<file path="config.mk">
export PLATFORM = ihp-sg13g2
export DESIGN_NAME = mac_pipe
export DESIGN_NICKNAME = d
export VERILOG_FILES = /design/src/rtl/mac_pkg.sv /design/src/rtl/mac_pipe_sat_add.sv /design/src/rtl/mac_pipe.sv
export SDC_FILE = /design/constraint.sdc
export NUM_CORES = 1
export LEC_CHECK = 0
export BUFFER_PORTS_ARGS = -buffer_cell sg13g2_buf_1
export CAP_MARGIN = 30
export CORE_ASPECT_RATIO = 0.7
export CORE_MARGIN = 30
export CORE_UTILIZATION = 47
export DETAILED_ROUTE_END_ITERATION = 8
export SLEW_MARGIN = 15
export SYNTH_ARGS = -nofsm -noshare
export SYNTH_HDL_FRONTEND = slang
export SYNTH_SLANG_ARGS = --single-unit
</file>
<file path="constraint.sdc">
create_clock -name clk -period 8 [get_ports clk]
set_input_delay 1.6 -clock clk [delete_from_list [all_inputs] [get_ports clk]]
set_output_delay 1.6 -clock clk [all_outputs]
set_load 0.005 [all_outputs]
</file>
<file path="src/rtl/mac_pkg.sv">
// Shared types and constants for the mac_pipe multiply-accumulate engine.
package mac_pkg;

  localparam int CNT_W     = 16;
  // Operands travel through S1 extended to this width so the stage record
  // can live in the package independent of A_W/B_W.
  localparam int OPD_MAX_W = 32;

  typedef enum logic [1:0] {
    OP_MAC  = 2'b00,
    OP_MSUB = 2'b01,
    OP_LOAD = 2'b10,
    OP_RSVD = 2'b11
  } mac_op_e;

  typedef struct packed {
    logic [OPD_MAX_W-1:0] a;
    logic [OPD_MAX_W-1:0] b;
    mac_op_e              op;
    logic                 last;
    logic                 valid;
  } mac_stage_t;

  function automatic logic [CNT_W-1:0] cnt_inc(input logic [CNT_W-1:0] c);
    return (&c) ? c : c + 1'b1;
  endfunction

endpackage

</file>
<file path="src/rtl/mac_pipe_sat_add.sv">
// Add/subtract with overflow detect and optional clamping; combinational.
module mac_sat_add #(
  parameter int ACC_W  = 40,
  parameter bit SIGNED = 1'b1,
  parameter bit SAT    = 1'b1
) (
  input  logic [ACC_W-1:0] a,
  input  logic [ACC_W-1:0] b,
  input  logic             sub,
  output logic [ACC_W-1:0] sum,
  output logic             ovf
);

  localparam int MSB = ACC_W - 1;

  logic [ACC_W:0]   raw;
  logic [ACC_W-1:0] clamp;

  always_comb begin
    raw = sub ? ({1'b0, a} - {1'b0, b}) : ({1'b0, a} + {1'b0, b});
    if (SIGNED) begin
      // a and the effective addend agree in sign but the result does not
      ovf   = sub ? ((a[MSB] != b[MSB]) && (raw[MSB] != a[MSB]))
                  : ((a[MSB] == b[MSB]) && (raw[MSB] != a[MSB]));
      clamp = a[MSB] ? {1'b1, {(ACC_W-1){1'b0}}} : {1'b0, {(ACC_W-1){1'b1}}};
    end else begin
      // bit ACC_W is the carry on add and the borrow on subtract
      ovf   = raw[ACC_W];
      clamp = sub ? '0 : '1;
    end
    sum = (SAT && ovf) ? clamp : raw[ACC_W-1:0];
  end

endmodule

</file>
<file path="src/rtl/mac_pipe.sv">
// Pipelined multiply-accumulate: S1 operand regs, S2 product, S3 accumulator,
// then a result register; the whole pipe stalls together on output backpressure.
module mac_pipe
  import mac_pkg::*;
#(
  parameter int A_W    = 16,
  parameter int B_W    = 16,
  parameter int ACC_W  = 40,
  parameter bit SIGNED = 1'b1,
  parameter bit SAT    = 1'b1
) (
  input  logic             clk,
  input  logic             rst,
  input  logic             in_valid,
  output logic             in_ready,
  input  logic [A_W-1:0]   in_a,
  input  logic [B_W-1:0]   in_b,
  input  logic [1:0]       in_op,
  input  logic             in_last,
  output logic             out_valid,
  input  logic             out_ready,
  output logic [ACC_W-1:0] out_acc,
  output logic             out_ovf,
  output logic [CNT_W-1:0] out_cnt
);

  localparam int STAGES = 3;

  if (ACC_W < A_W + B_W) begin : g_bad_acc_w
    $error("mac_pipe: ACC_W must be >= A_W+B_W");
  end
  if (A_W > OPD_MAX_W || B_W > OPD_MAX_W) begin : g_bad_opd_w
    $error("mac_pipe: operand width exceeds OPD_MAX_W");
  end

  logic adv;
  assign adv      = !out_valid || out_ready;
  assign in_ready = adv;

  // S1 valid rides in s1_q; vld_pipe carries S2 and S3 slot valids.
  mac_stage_t          s_in, s1_q;
  logic [STAGES:2]     vld_pipe;
  logic [ACC_W-1:0]    a_x, b_x, prod;
  logic [ACC_W-1:0]    p2_q;
  mac_op_e             op2_q;
  logic                last2_q, last3_q;

  logic [ACC_W-1:0]    acc_q, acc_d, base_acc, add_sum;
  logic                ovf_q, ovf_d, base_ovf, add_ovf;
  logic [CNT_W-1:0]    cnt_q, cnt_d, base_cnt;
  logic                frame_end;

  always_comb begin
    s_in.a     = SIGNED ? OPD_MAX_W'($signed(in_a)) : OPD_MAX_W'(in_a);
    s_in.b     = SIGNED ? OPD_MAX_W'($signed(in_b)) : OPD_MAX_W'(in_b);
    s_in.op    = mac_op_e'(in_op);
    s_in.last  = in_last;
    s_in.valid = in_valid && adv;
  end

  // Operands are already extended, so the low ACC_W bits of the product are exact.
  always_comb begin
    a_x  = SIGNED ? ACC_W'($signed(s1_q.a)) : ACC_W'(s1_q.a);
    b_x  = SIGNED ? ACC_W'($signed(s1_q.b)) : ACC_W'(s1_q.b);
    prod = a_x * b_x;
  end

  always_ff @(posedge clk or posedge rst) begin
    if (rst) begin
      s1_q     <= '0;
      vld_pipe <= '0;
      p2_q     <= '0;
      op2_q    <= OP_MAC;
      last2_q  <= 1'b0;
    end else if (adv) begin
      s1_q     <= s_in;
      vld_pipe <= {vld_pipe[STAGES-1:2], s1_q.valid};
      p2_q     <= prod;
      op2_q    <= s1_q.op;
      last2_q  <= s1_q.last;
    end
  end

  // A frame that just closed in S3 hands the next term a zeroed accumulator.
  always_comb begin
    frame_end = vld_pipe[STAGES] && last3_q;
    base_acc  = frame_end ? '0   : acc_q;
    base_ovf  = frame_end ? 1'b0 : ovf_q;
    base_cnt  = frame_end ? '0   : cnt_q;
  end

  mac_sat_add #(
    .ACC_W  (ACC_W),
    .SIGNED (SIGNED),
    .SAT    (SAT)
  ) u_add (
    .a   (base_acc),
    .b   (p2_q),
    .sub (op2_q == OP_MSUB),
    .sum (add_sum),
    .ovf (add_ovf)
  );

  always_comb begin
    acc_d = base_acc;
    ovf_d = base_ovf;
    cnt_d = base_cnt;
    if (vld_pipe[2]) begin
      if (op2_q == OP_LOAD) begin
        acc_d = p2_q;
        ovf_d = 1'b0;
        cnt_d = CNT_W'(1);
      end else begin
        acc_d = add_sum;
        ovf_d = base_ovf | add_ovf;
        cnt_d = cnt_inc(base_cnt);
      end
    end
  end

  always_ff @(posedge clk or posedge rst) begin
    if (rst) begin
      acc_q   <= '0;
      ovf_q   <= 1'b0;
      cnt_q   <= '0;
      last3_q <= 1'b0;
    end else if (adv) begin
      acc_q   <= acc_d;
      ovf_q   <= ovf_d;
      cnt_q   <= cnt_d;
      last3_q <= last2_q;
    end
  end

  always_ff @(posedge clk or posedge rst) begin
    if (rst) begin
      out_valid <= 1'b0;
      out_acc   <= '0;
      out_ovf   <= 1'b0;
      out_cnt   <= '0;
    end else if (adv) begin
      out_valid <= frame_end;
      if (frame_end) begin
        out_acc <= acc_q;
        out_ovf <= ovf_q;
        out_cnt <= cnt_q;
      end
    end
  end

endmodule

</file>
## After elaboration in Yosys (flattened, before gate mapping)

Cells that the tools add are included.

- Bits in registers: 197
- Input port bits: 39
- Output and inout port bits: 59
- Word-level logic and storage cells: 49

- $add $sub $neg: 3
- Multipliers: 1
- Equal/unequal tests: 5
- Multiplexer cells: 14
- Bitwise gates (word level): 1
- Reductions and logical operators: 8

Operator list:

| cell | number |
|---|---|
| $mux 40 | 6 |
| $mux 16 | 4 |
| $add 40x40->40 | 1 |
| $sub 40x40->40 | 1 |
| $mul 16x16->32 | 1 |
| $add 16x1->16 const B | 1 |
| $reduce_and 16->1 | 1 |
| $logic_and 1x1->1 | 4 |
| $mux 1 | 4 |
| $eq 2x1->1 const B | 1 |
| $eq 2x2->1 const B | 1 |
| $ne 1x1->1 | 2 |
| $reduce_and 2->1 | 1 |
| $eq 1x1->1 | 1 |
| $logic_not 1->1 | 1 |
| $logic_or 1x1->1 | 1 |
| $or 1x1->1 | 1 |

## Longest topological paths before layout

Gate-level depths: netlist of run 1.

- Depth after elaboration: 10
- Gate-level depth with buffers: 39
- Depth with buffers taken out: 29

## Modules after synthesis

From an unflattened synthesis of run 1, not the netlist that was laid out.

- Cell total of the unflattened synthesis: 3,918
- Area total of the unflattened synthesis: 46,773.1 um^2

Modules (own cells, without submodules):

| module | instances | cells an instance | area an instance (um^2) | seq. area each (um^2) |
|---|---|---|---|---|
| mac_pipe | 1 | 3,038 | 37,892.3 | 9,258.9 |
| mac_sat_add | 1 | 880 | 8,880.8 | 0.0 |

## Worst setup path after synthesis of run 1

Ideal clock, no wire load.

- Path kind: reg2reg
- Start: register p2_q[1]
- End: register acc_q[38]
- Setup time: 0.137 ns
- Arrival: 3.951 ns
- Required time: 7.863 ns
- Slack: 3.912 ns
- Cell stages (with the launch flop): 39
- Path buffers: 13
- Period minus slack after synthesis: 4.088 ns
- Cells stage by stage: dfrbpq_1 > buf_8 > or4_1 > buf_4 > nor4_2 > and4_1 > buf_8 > nand4_1 > buf_4 > nor4_2 > buf_8 > and3_2 > buf_4 > nand2_2 > nor4_2 > nand2b_1 > buf_4 > nor3_2 > (+3 left out) > buf_4 > nor3_1 > a22oi_1 > or2_1 > a21oi_1 > a21oi_1 > a221oi_1 > buf_2 > and2_1 > buf_2 > o21ai_1 > nand3b_1 > and2_1 > buf_2 > buf_8 > buf_8 > nor3_1 > a221oi_1

- Word-level cells in the longest chain between the ends: 8
- Elaborated cells between the ends (all ways): 10
- Classes of those cells: add/sub (2); eq/ne (1); mux (5); reduce/logical (2)

Ends and longest elaborated chain:

| what | RTL line | source |
|---|---|---|
| start, declared | mac_pipe.sv:44 | `logic [ACC_W-1:0] p2_q;` |
| start signal, assigned | mac_pipe.sv:78 | `p2_q <= prod;` |
| $add 40x40->40 or $sub 40x40->40 (tied branches) | mac_pipe_sat_add.sv:20 | `raw = sub ? ({1'b0, a} - {1'b0, b}) : ({1'b0, a} + {1'b0, b});` |
| $mux 40 * | mac_pipe_sat_add.sv:20 |  |
| $ne 1x1->1 | mac_pipe_sat_add.sv:23, mac_pipe_sat_add.sv:24 |  |
| $logic_and 1x1->1 (on tied branches) | mac_pipe_sat_add.sv:24, mac_pipe_sat_add.sv:23 |  |
| $mux 1 | mac_pipe_sat_add.sv:23 | `ovf = sub ? ((a[MSB] != b[MSB]) && (raw[MSB] != a[MSB]))` |
| $mux 40 * | mac_pipe_sat_add.sv:31 | `sum = (SAT && ovf) ? clamp : raw[ACC_W-1:0];` |
| $mux 40 * | mac_pipe.sv:109 | `if (op2_q == OP_LOAD) begin` |
| $mux 40 * | mac_pipe.sv:108 | `if (vld_pipe[2]) begin` |
| end signal, assigned | mac_pipe.sv:123 | `acc_q <= '0;` |
| end signal, assigned | mac_pipe.sv:128 | `acc_q <= acc_d;` |
| end, declared | mac_pipe.sv:48 | `logic [ACC_W-1:0] acc_q, acc_d, base_acc, add_sum;` |

Mark *: on every way between the ends. The rest lies on a longest branch, timed or not.
A chain may end at the register's enable or synchronous reset.

## Worst setup path in the final report of run 1

- Start: register p2_q[0]
- End: register acc_q[9]

The elaborated chain is that of the path after synthesis.

==> results.md, run 1 <==
- Status: complete, but fails checks
- Violated checks: fanout limit
- Input/output buffers: 97
- Synth top area cells: dfrbpq_1, xnor2_1, nand2_1
- Reg-to-reg startpoint: p2_q[0]
- Largest net degree at the start of global routing: 17
- Critical path peak fanout: 8
- CP Launch Type: flop
- Synthesis warning total: 1
- Reg-to-reg critical path endpoint: acc_q[9]
- Worst slew margin: 76.3%
- Total CTS buffers: 49
- Hold Path End: ovf_q
- Compound-Gate Fraction of Synth Area: 19.0%
- Post-Syn Area per Cell: 12.1 sq um
- Area Overhead vs Synth: 2.01%
- Hold Path Class: flop to flop
- RSZ-0062 raised after global routing: no
- Max_cap viols: 0
- Vias per inst: 6.25
- Final count of hold timing violations: 0
- CTS tree: built
- Pre-antenna DRT Iters: 5
- FF-to-FF path depth: 28
- Mapped cell area: 0.0453 sq mm
- Die area: 0.138 sq mm
- Syn_nets: 3778
- Flop2flop setup slack: 2730 ps
- Simple logic cell fraction of the synthesized area: 25.4%
- Commonest cells after routing, fill and taps aside: nand2_1, xnor2_1, o21ai_1
- Final antenna-violating net count: 0
- Multiplexer area fraction after synthesis: 4.00%
- Number of synthesized register bits: 189
- Gpl congestion: 0.480
- Final nets: 3788
- Max-fanout violation count: 1
- Starting Density: 47.6%
- Worst setup EP type: flop
- Worst path required time: 8170 ps
- CP max stage delay: 340 ps
- Max Slew Vio Count: 0
- # DRC: 0
- Hold depth: 2
- HP Start: ovf_q
- Setup TNS: 0 ps
- Setup-failing EPs final: 0
- Ys flop type: dfrbpq_1
- Seq/Total Area, Yosys: 20.4%
- Worst Skew: 10.5 ps
- Vias: 23400
- Drt wl/cell: 24.7 microns
- Max Root-Sink Buffers: 3
- Number of cells produced by synthesis: 3739
- Clk sinks: 189
- Initial DRC count: 1023
- Tightest Pin Transition: 595 ps
- Setup repair bufs after CTS: 0
- Cell accounting for the most synthesized area: dfrbpq_1
- Share of cells above drive strength 1: 2.75%
- Die width: 431 microns
- Crit path time final: 5270 ps
- Clk root buf: buf_16
- N_taps: 0
- Critical path's top delay family: simple AND/OR/NAND/NOR gates
- Area share of the largest cell type after synthesis: 20.4%
- First-pass GRT wire length: 147000 microns
- Grt total ovfl: 0
- Largest family of logic cells by synthesized area: simple AND/OR/NAND/NOR gates
- Die Height: 320 microns
- Crit path max-delay cell type: a221oi_1
- Hold Buf Count CTS: 0
- Critical path origin: p2_q[0]
- Total Routing Usage GR: 8.61%
- Initial antenna violation count: 0
- Core ar.: 0.0952 sq mm
- Hold slack: 293 ps
- Crit path buffers/inverters: 3
- Clk pin slew, worst setup/hold paths: 20 ps
- Worst Setup Path Type: flop to flop
- Row Count: 68
- Max Clk Rate: 0.190 GHz
- Worst EP arrival: 5440 ps
- I/O Pins: 98
- Crit share post-route: 65.9%
- Vias in the first global route: 23400
- Routed WL: 92600 microns
- Distinct cells, synth: 41
- Most common cell after layout, fill and taps aside: nand2_1
- Clock latency on the worst-skew pair: 310 ps
- H-tree depth: 5
- # diodes: 0
- Post-CTS sizing: 0
- Xor and xnor fraction of the mapped netlist area: 21.0%
- Post-DP HPWL: 75800 microns
==> through the flow <==
| step | cell area, sq um | util, % | instances | setup slack [ps] |
|---|---|---|---|---|
| 2_1_floorplan | 45300 | - | 3739 | 2990 |
| 3_3_place_gp | 44000 | 46.2 | 3698 | 2920 |
| 3_5_place_dp | 44000 | 46.2 | 3698 | 2740 |
| 4_1_cts | 46200 | 48.5 | 3750 | 2740 |
| 5_1_grt | 46200 | 48.5 | 3750 | 2280 |
| 6_report | 46200 | 48.5 | 3750 | 2730 |
==> Yosys cell counts (45+ instances only) <==
cell type,n
nand2b_1,77
a22oi_1,66
or2_1,75
nor2b_1,45
nor2_1,278
dfrbpq_1,189
nand2_1,603
xor2_1,141
buf_1,276
o21ai_1,461
xnor2_1,516
mux2_1,100
a21oi_1,227
and2_1,94
inv_1,110
nand3_1,59
a21o_1,69
buf_2,53
==> worst min-delay path, stage by stage (launching register included) <==
cell and delay, ps:
dfrbpq_1 180, nand2b_1 40, o21ai_1 40
==> worst max-delay path by stage <==
| stage | to | slack (ps) | cells after the start |
|---|---|---|---|
| floorplan | a_x[0] | 2990 | 1 |
| detailed placement | acc_q[9] | 2740 | 28 |
| global route | acc_q[9] | 2280 | 28 |
| finish | acc_q[9] | 2730 | 28 |
| global placement | acc_q[10] | 2920 | 28 |
| CTS | acc_q[9] | 2740 | 28 |
==> layout make-up <==
class	instances	area [sq um]
Fill cell	5875	49000
Multi-Input combinational cell	3034	31500
Sequential cell	189	9260
Timing Repair Buffer	360	2610
Clock buffer	49	2220
Inverter	115	639
Clock inverter	3	16.3
==> per-layer routing <==
metal	share of wire, %	wire [microns]	track usage (%)	vias up
Metal1	-	-	-	12400
Metal2	50	46000	19.4	10700
Metal3	48	44300	15.3	397
Metal4	2.4	2260	0.0634	2
Metal5	0.0065	6	0	-
==> flip-flops by register name, indices dropped and copies added, names as in the netlist <==
register   flops
last3_q        1
p2_q          32
cnt_q         16
a_x           16
vld_pipe       2
out_acc       40
op2_q          2
out_ovf        1
out_valid      1
last2_q        1
acc_q         40
s1_q           4
ovf_q          1
b_x           16
out_cnt       16
==> cell families (layout without fill, tap and decap cells) <==
family,after synthesis,in the layout
compound gates,878,878
xor+xnor,657,657
buf+inv,516,527
flops,189,189
mux,100,100
simple gates,1399,1399
Power of run 1 is left out: the tool's default activity adds up to more than one toggle a clock period on the data nets, which glitch-free logic cannot reach.
==> run 2: changes to the inputs <==
==> constraint.sdc (replaced) <==
create_clock -name clk -period 5.4 [get_ports clk]
set_input_delay 1.08 -clock clk [delete_from_list [all_inputs] [get_ports clk]]
set_output_delay 1.08 -clock clk [all_outputs]
set_load 0.005 [all_outputs]
==> results.md, run 2 (synthesis results as in run 1) <==
- First-pass GRT wire length: 147000 microns (about the same)
- Input/output buffers: 97 (unchanged)
- CTS tree: built (unchanged)
- Die Height: 320 microns (unchanged)
- Most common cell after layout, fill and taps aside: nand2_1 (unchanged)
- Vias per inst: 6.25 (about the same)
- Worst setup EP type: flop (unchanged)
- Max Root-Sink Buffers: 3 (unchanged)
- Max-fanout violation count: 1 (unchanged)
- Reg-to-reg startpoint: p2_q[0] (unchanged)
- Post-DP HPWL: 77000 microns (was 75800 microns)
- Place WS: 440 ps (was 2740 ps)
- Setup repair bufs after CTS: 0 (unchanged)
- Row Count: 68 (unchanged)
- CP max stage delay: 360 ps (was 340 ps)
- Crit path max-delay cell type: a221oi_1 (unchanged)
- HP Start: ovf_q (unchanged)
- Final antenna-violating net count: 0 (unchanged)
- Worst Skew: 18.5 ps (was 10.5 ps)
- Commonest cells after routing, fill and taps aside: nand2_1, xnor2_1, o21ai_1 (unchanged)
- Hold depth: 2 (unchanged)
- Die width: 431 microns (unchanged)
- Vias: 23500 (was 23400)
- RSZ-0062 raised after global routing: no (unchanged)
- Crit share post-route: 93.1% (was 65.9%)
- Clk sinks: 189 (unchanged)
- # DRC: 0 (unchanged)
- Final count of hold timing violations: 0 (unchanged)
- Drt wl/cell: 24.9 microns (was 24.7 microns)
- Core ar.: 0.0952 sq mm (unchanged)
- Multi-input gate area: 0.0315 sq mm (unchanged)
- Worst Setup Path Type: flop to flop (unchanged)
- Tightest Pin Transition: 531 ps (was 595 ps)
- Routed WL: 93500 microns (was 92600 microns)
- CP Launch Type: flop (unchanged)
- Worst EP arrival: 5170 ps (was 5440 ps)
- Clk pin slew, worst setup/hold paths: 20 ps (about the same)
- Status: complete, but fails checks (unchanged)
- Hold Path End: ovf_q (unchanged)
- FF-to-FF path depth: 28 (unchanged)
- Setup-failing EPs final: 0 (unchanged)
- # fillers: 5848 (was 5875)
- Grt total ovfl: 0 (unchanged)
- Flop2flop setup slack: 370 ps (was 2730 ps)
- Critical path peak fanout: 8 (unchanged)
- Worst path required time: 5550 ps (was 8170 ps)
- Hold Buf Count CTS: 0 (unchanged)
- Clk root buf: buf_16 (unchanged)
- N_taps: 0 (unchanged)
- # diodes: 0 (unchanged)
- Crit path time final: 5030 ps (was 5270 ps)
- Pre-antenna DRT Iters: 5 (unchanged)
- Total Routing Usage GR: 8.63% (was 8.61%)
- H-tree depth: 5 (unchanged)
- Clock latency on the worst-skew pair: 310 ps (about the same)
- Final nets: 3797 (was 3788)
- Worst slew margin: 78.8% (was 76.3%)
- Max Slew Vio Count: 0 (unchanged)
- Reg area: 0.00926 sq mm (unchanged)
- Total CTS buffers: 49 (unchanged)
- Vias in the first global route: 23300 (was 23400)
- Crit-path most repeated cell: nor4_2
- Max Clk Rate: 0.199 GHz (was 0.190 GHz)
- Hold Path Class: flop to flop (unchanged)
- Starting Density: 47.6% (unchanged)
- Max_cap viols: 0 (unchanged)
- Share of cells above drive strength 1: 2.87% (was 2.75%)
- Die area: 0.138 sq mm (unchanged)
- Area Overhead vs Synth: 2.22% (was 2.01%)
- Setup TNS: 0 ps (unchanged)
- I/O Pins: 98 (unchanged)
- Initial DRC count: 1081 (was 1023)
- Initial antenna violation count: 0 (unchanged)
- Violated checks: fanout limit (unchanged)
- Reg-to-reg critical path endpoint: acc_q[38] (was acc_q[9])
- Biggest registers after layout: acc_q (40), out_acc (40), p2_q (32) (unchanged)
- Setup slack after layout: 373 ps (was 2730 ps)
- Fin util: 48.6% (was 48.5%)
- Gpl congestion: 0.476 (was 0.480)
- Largest net degree at the start of global routing: 17 (unchanged)
- Post-CTS sizing: 0 (unchanged)
==> run 2: cell type report <==
| type | count | area share, % |
|---|---|---|
| clock inverter | 3 | 0.0352 |
| inverter | 115 | 1.38 |
| timing repair buffer | 369 | 5.84 |
| multi-input combinational | 3034 | 68.0 |
| clock buffer | 49 | 4.80 |
| sequential | 189 | 20.0 |
==> run 2: critical path, delay by kind of cell, from the launching register on <==
family          cells  cell delay [ps]
compound gates      6              700
xor+xnor            2              450
simple gates       18             3220
flops               1              230
buf+inv             2              260
==> run 2: worst max-delay path by stage <==
stage / startpoint / slack, ps / end
3_3_place_gp: p2_q[0] / 650 / acc_q[38]
6_report: p2_q[0] / 370 / acc_q[38]
4_1_cts: p2_q[0] / 480 / acc_q[38]
5_1_grt: p2_q[0] / 7 / acc_q[38]
3_5_place_dp: p2_q[0] / 440 / acc_q[32]
2_1_floorplan: rst / 910 / a_x[0]
==> run 2: layer usage <==
metal	routed length, microns	track usage [%]	share of wire (%)	vias up
Metal1	-	-	-	12400
Metal3	44700	15.5	48	427
Metal2	46200	19.2	49	10700
Metal4	2470	0.106	2.6	10
Metal5	55	0	0.059	-
==> run 2: per-stage QoR <==
| stage | cells | hold slack [ps] | instance area [sq um] |
|---|---|---|---|
| detailed placement | 3707 | 289 | 44100 |
| finish | 3759 | 293 | 46300 |
| global route | 3759 | 304 | 46300 |
| global placement | 3707 | 294 | 44100 |
| CTS | 3759 | 265 | 46300 |
| floorplan | 3739 | 262 | 45300 |
Power of run 2 is left out for the same reason.
==> run 3: changes to the inputs <==
--- a/config.mk
+++ b/config.mk
@@ -7,10 +7,13 @@
 export LEC_CHECK = 0
 export BUFFER_PORTS_ARGS = -buffer_cell sg13g2_buf_1
 export CAP_MARGIN = 30
+export CELL_PAD_IN_SITES_DETAIL_PLACEMENT = 0
+export CELL_PAD_IN_SITES_GLOBAL_PLACEMENT = 2
 export CORE_ASPECT_RATIO = 0.7
 export CORE_MARGIN = 30
-export CORE_UTILIZATION = 47
+export CORE_UTILIZATION = 41
 export DETAILED_ROUTE_END_ITERATION = 8
+export PLACE_DENSITY_LB_ADDON = 0.1
 export SLEW_MARGIN = 15
 export SYNTH_ARGS = -nofsm -noshare
 export SYNTH_HDL_FRONTEND = slang
==> results.md, run 3 (synthesis results as in run 1) <==
- Crit-path most repeated cell: nor4_2 (unchanged)
- Status: complete, but fails checks (unchanged)
- Vias per inst: 6.29 (was 6.25)
- Die Height: 338 microns (was 320 microns)
- Grt total ovfl: 0 (unchanged)
- Setup-failing EPs final: 0 (unchanged)
- Fin util: 42.5% (was 48.6%)
- Max Clk Rate: 0.204 GHz (was 0.199 GHz)
- Gpl congestion: 0.490 (was 0.476)
- Metal2 WL: 52300 microns (was 46200 microns)
- Worst Setup Path Type: flop to flop (unchanged)
- Input/output buffers: 97 (unchanged)
- Area Overhead vs Synth: 2.60% (was 2.22%)
- Post-route insts no fill: 3777 (was 3759)
- Die width: 457 microns (was 431 microns)
- Worst EP arrival: 5070 ps (was 5170 ps)
- Initial DRC count: 1131 (was 1081)
- Max Root-Sink Buffers: 3 (unchanged)
- Drt wl/cell: 27.5 microns (was 24.9 microns)
- Clk root buf: buf_16 (unchanged)
- Max Slew Vio Count: 0 (unchanged)
- Largest net degree at the start of global routing: 17 (unchanged)
- Crit path max-delay cell type: or4_1 (was a221oi_1)
- # diodes: 0 (unchanged)
- Initial antenna violation count: 0 (unchanged)
- Critical path origin: p2_q[0] (unchanged)
- Placed cells: 3709 (was 3707)
- Critical path peak fanout: 8 (unchanged)
- Worst setup EP type: flop (unchanged)
- Clock latency on the worst-skew pair: 320 ps (was 310 ps)
- CP max stage delay: 330 ps (was 360 ps)
- Reg-to-reg startpoint: p2_q[0] (unchanged)
- First-pass GRT wire length: 160000 microns (was 147000 microns)
- Place WS: 386 ps (was 440 ps)
- Vias: 23800 (was 23500)
- Final count of hold timing violations: 0 (unchanged)
- Clk pin slew, worst setup/hold paths: 20 ps (about the same)
- Pre-antenna DRT Iters: 5 (unchanged)
- Core ar.: 0.110 sq mm (was 0.0952 sq mm)
- Vias in the first global route: 23600 (was 23300)
- CP Launch Type: flop (unchanged)
- Final antenna-violating net count: 0 (unchanged)
- Worst slew margin: 74.5% (was 78.8%)
- Clk sinks: 189 (unchanged)
- I/O Pins: 98 (unchanged)
- Placed inst area: 0.0441 sq mm (about the same)
- Routed WL: 104000 microns (was 93500 microns)
- Hold Path Class: flop to flop (unchanged)
- Starting Density: 41.4% (was 47.6%)
- N_taps: 0 (unchanged)
- Max_cap viols: 0 (unchanged)
- Crit share post-route: 90.9% (was 93.1%)
- Most common cell after layout, fill and taps aside: nand2_1 (unchanged)
- Commonest cells after routing, fill and taps aside: nand2_1, xnor2_1, o21ai_1 (unchanged)
- Final nets: 3815 (was 3797)
- Share of cells above drive strength 1: 3.12% (was 2.87%)
- Max-fanout violation count: 1 (unchanged)
- Worst path required time: 5560 ps (was 5550 ps)
- Layout Cell Area excl Fill: 0.0465 sq mm (was 0.0463 sq mm)
- Tightest Pin Transition: 640 ps (was 531 ps)
- Setup slack after layout: 491 ps (was 373 ps)
- Hold Buf Count CTS: 0 (unchanged)
- Total Routing Usage GR: 8.66% (was 8.63%)
- H-tree depth: 5 (unchanged)
- Metal3 WL: 49100 microns (was 44700 microns)
- # DRC: 0 (unchanged)
- Metal4 WL: 2320 microns (was 2470 microns)
- CTS tree: built (unchanged)
- Die area: 0.155 sq mm (was 0.138 sq mm)
- Row Count: 73 (was 68)
- Post-DP HPWL: 86000 microns (was 77000 microns)
- Total CTS buffers: 49 (unchanged)
- Worst Skew: 11.8 ps (was 18.5 ps)
- Violated checks: fanout limit (unchanged)
- Crit path time final: 4910 ps (was 5030 ps)
- HP Start: s1_q[0] (was ovf_q)
- Biggest registers after layout: acc_q (40), out_acc (40), p2_q (32) (unchanged)
## run 3: changes by cell type in the layout (fill, tap and decap cells not counted), sizes merged
cell,delta
buf,+18
## run 3: area by class of cell
class                   count  area (sq um)
repair buffers            387          2880
flip-flops and latches    189          9260
fillers                  6956         63000
multi-input cells        3034         31500
clock buffers              49          2220
inverters                 115           639
clock inverters             3          16.3
## run 3: final timing paths
check	end	slack [ps]	depth (start not counted)
setup / recovery	acc_q[38]	490	29
hold / removal	vld_pipe[2]	300	2
setup reg to reg	acc_q[38]	490	29
hold reg to reg	vld_pipe[2]	300	2
max in group asynchronous	b_x[0]	3240	5
min in group asynchronous	a_x[14]	1260	2
## run 3: timing repair
item | 4_1_cts | 5_1_grt
resized for setup | 0 | 5
setup buffers | 0 | 16
setup endpoints to repair | 0 | 12
endpoints found under the hold margin | 0 | 0
## run 3: metal layers
layer,vias up,track usage [%],part of all wire [%]
Metal3,462,15.1,47
Metal5,-,0,0.031
Metal1,12400,-,-
Metal4,4,0.0109,2.2
Metal2,10800,20.0,50
## run 3: metrics by stage
step | TNS (ps) | hold slack [ps]
floorplan | 0 | 262
global placement | 0 | 296
detailed placement | 0 | 297
CTS | 0 | 303
global route | -0.405 | 322
finish | 0 | 304
## run 3: worst max-delay path: cells and delay by family (launching register included)
kind | cells | cell delay (ps)
AOI/OAI and AO/OA | 6 | 500
xor gates and xnor gates | 2 | 440
buffers and inverters | 2 | 310
DFF | 1 | 230
and+or+nand+nor | 19 | 3250
Power of run 3 is left out for the same reason.
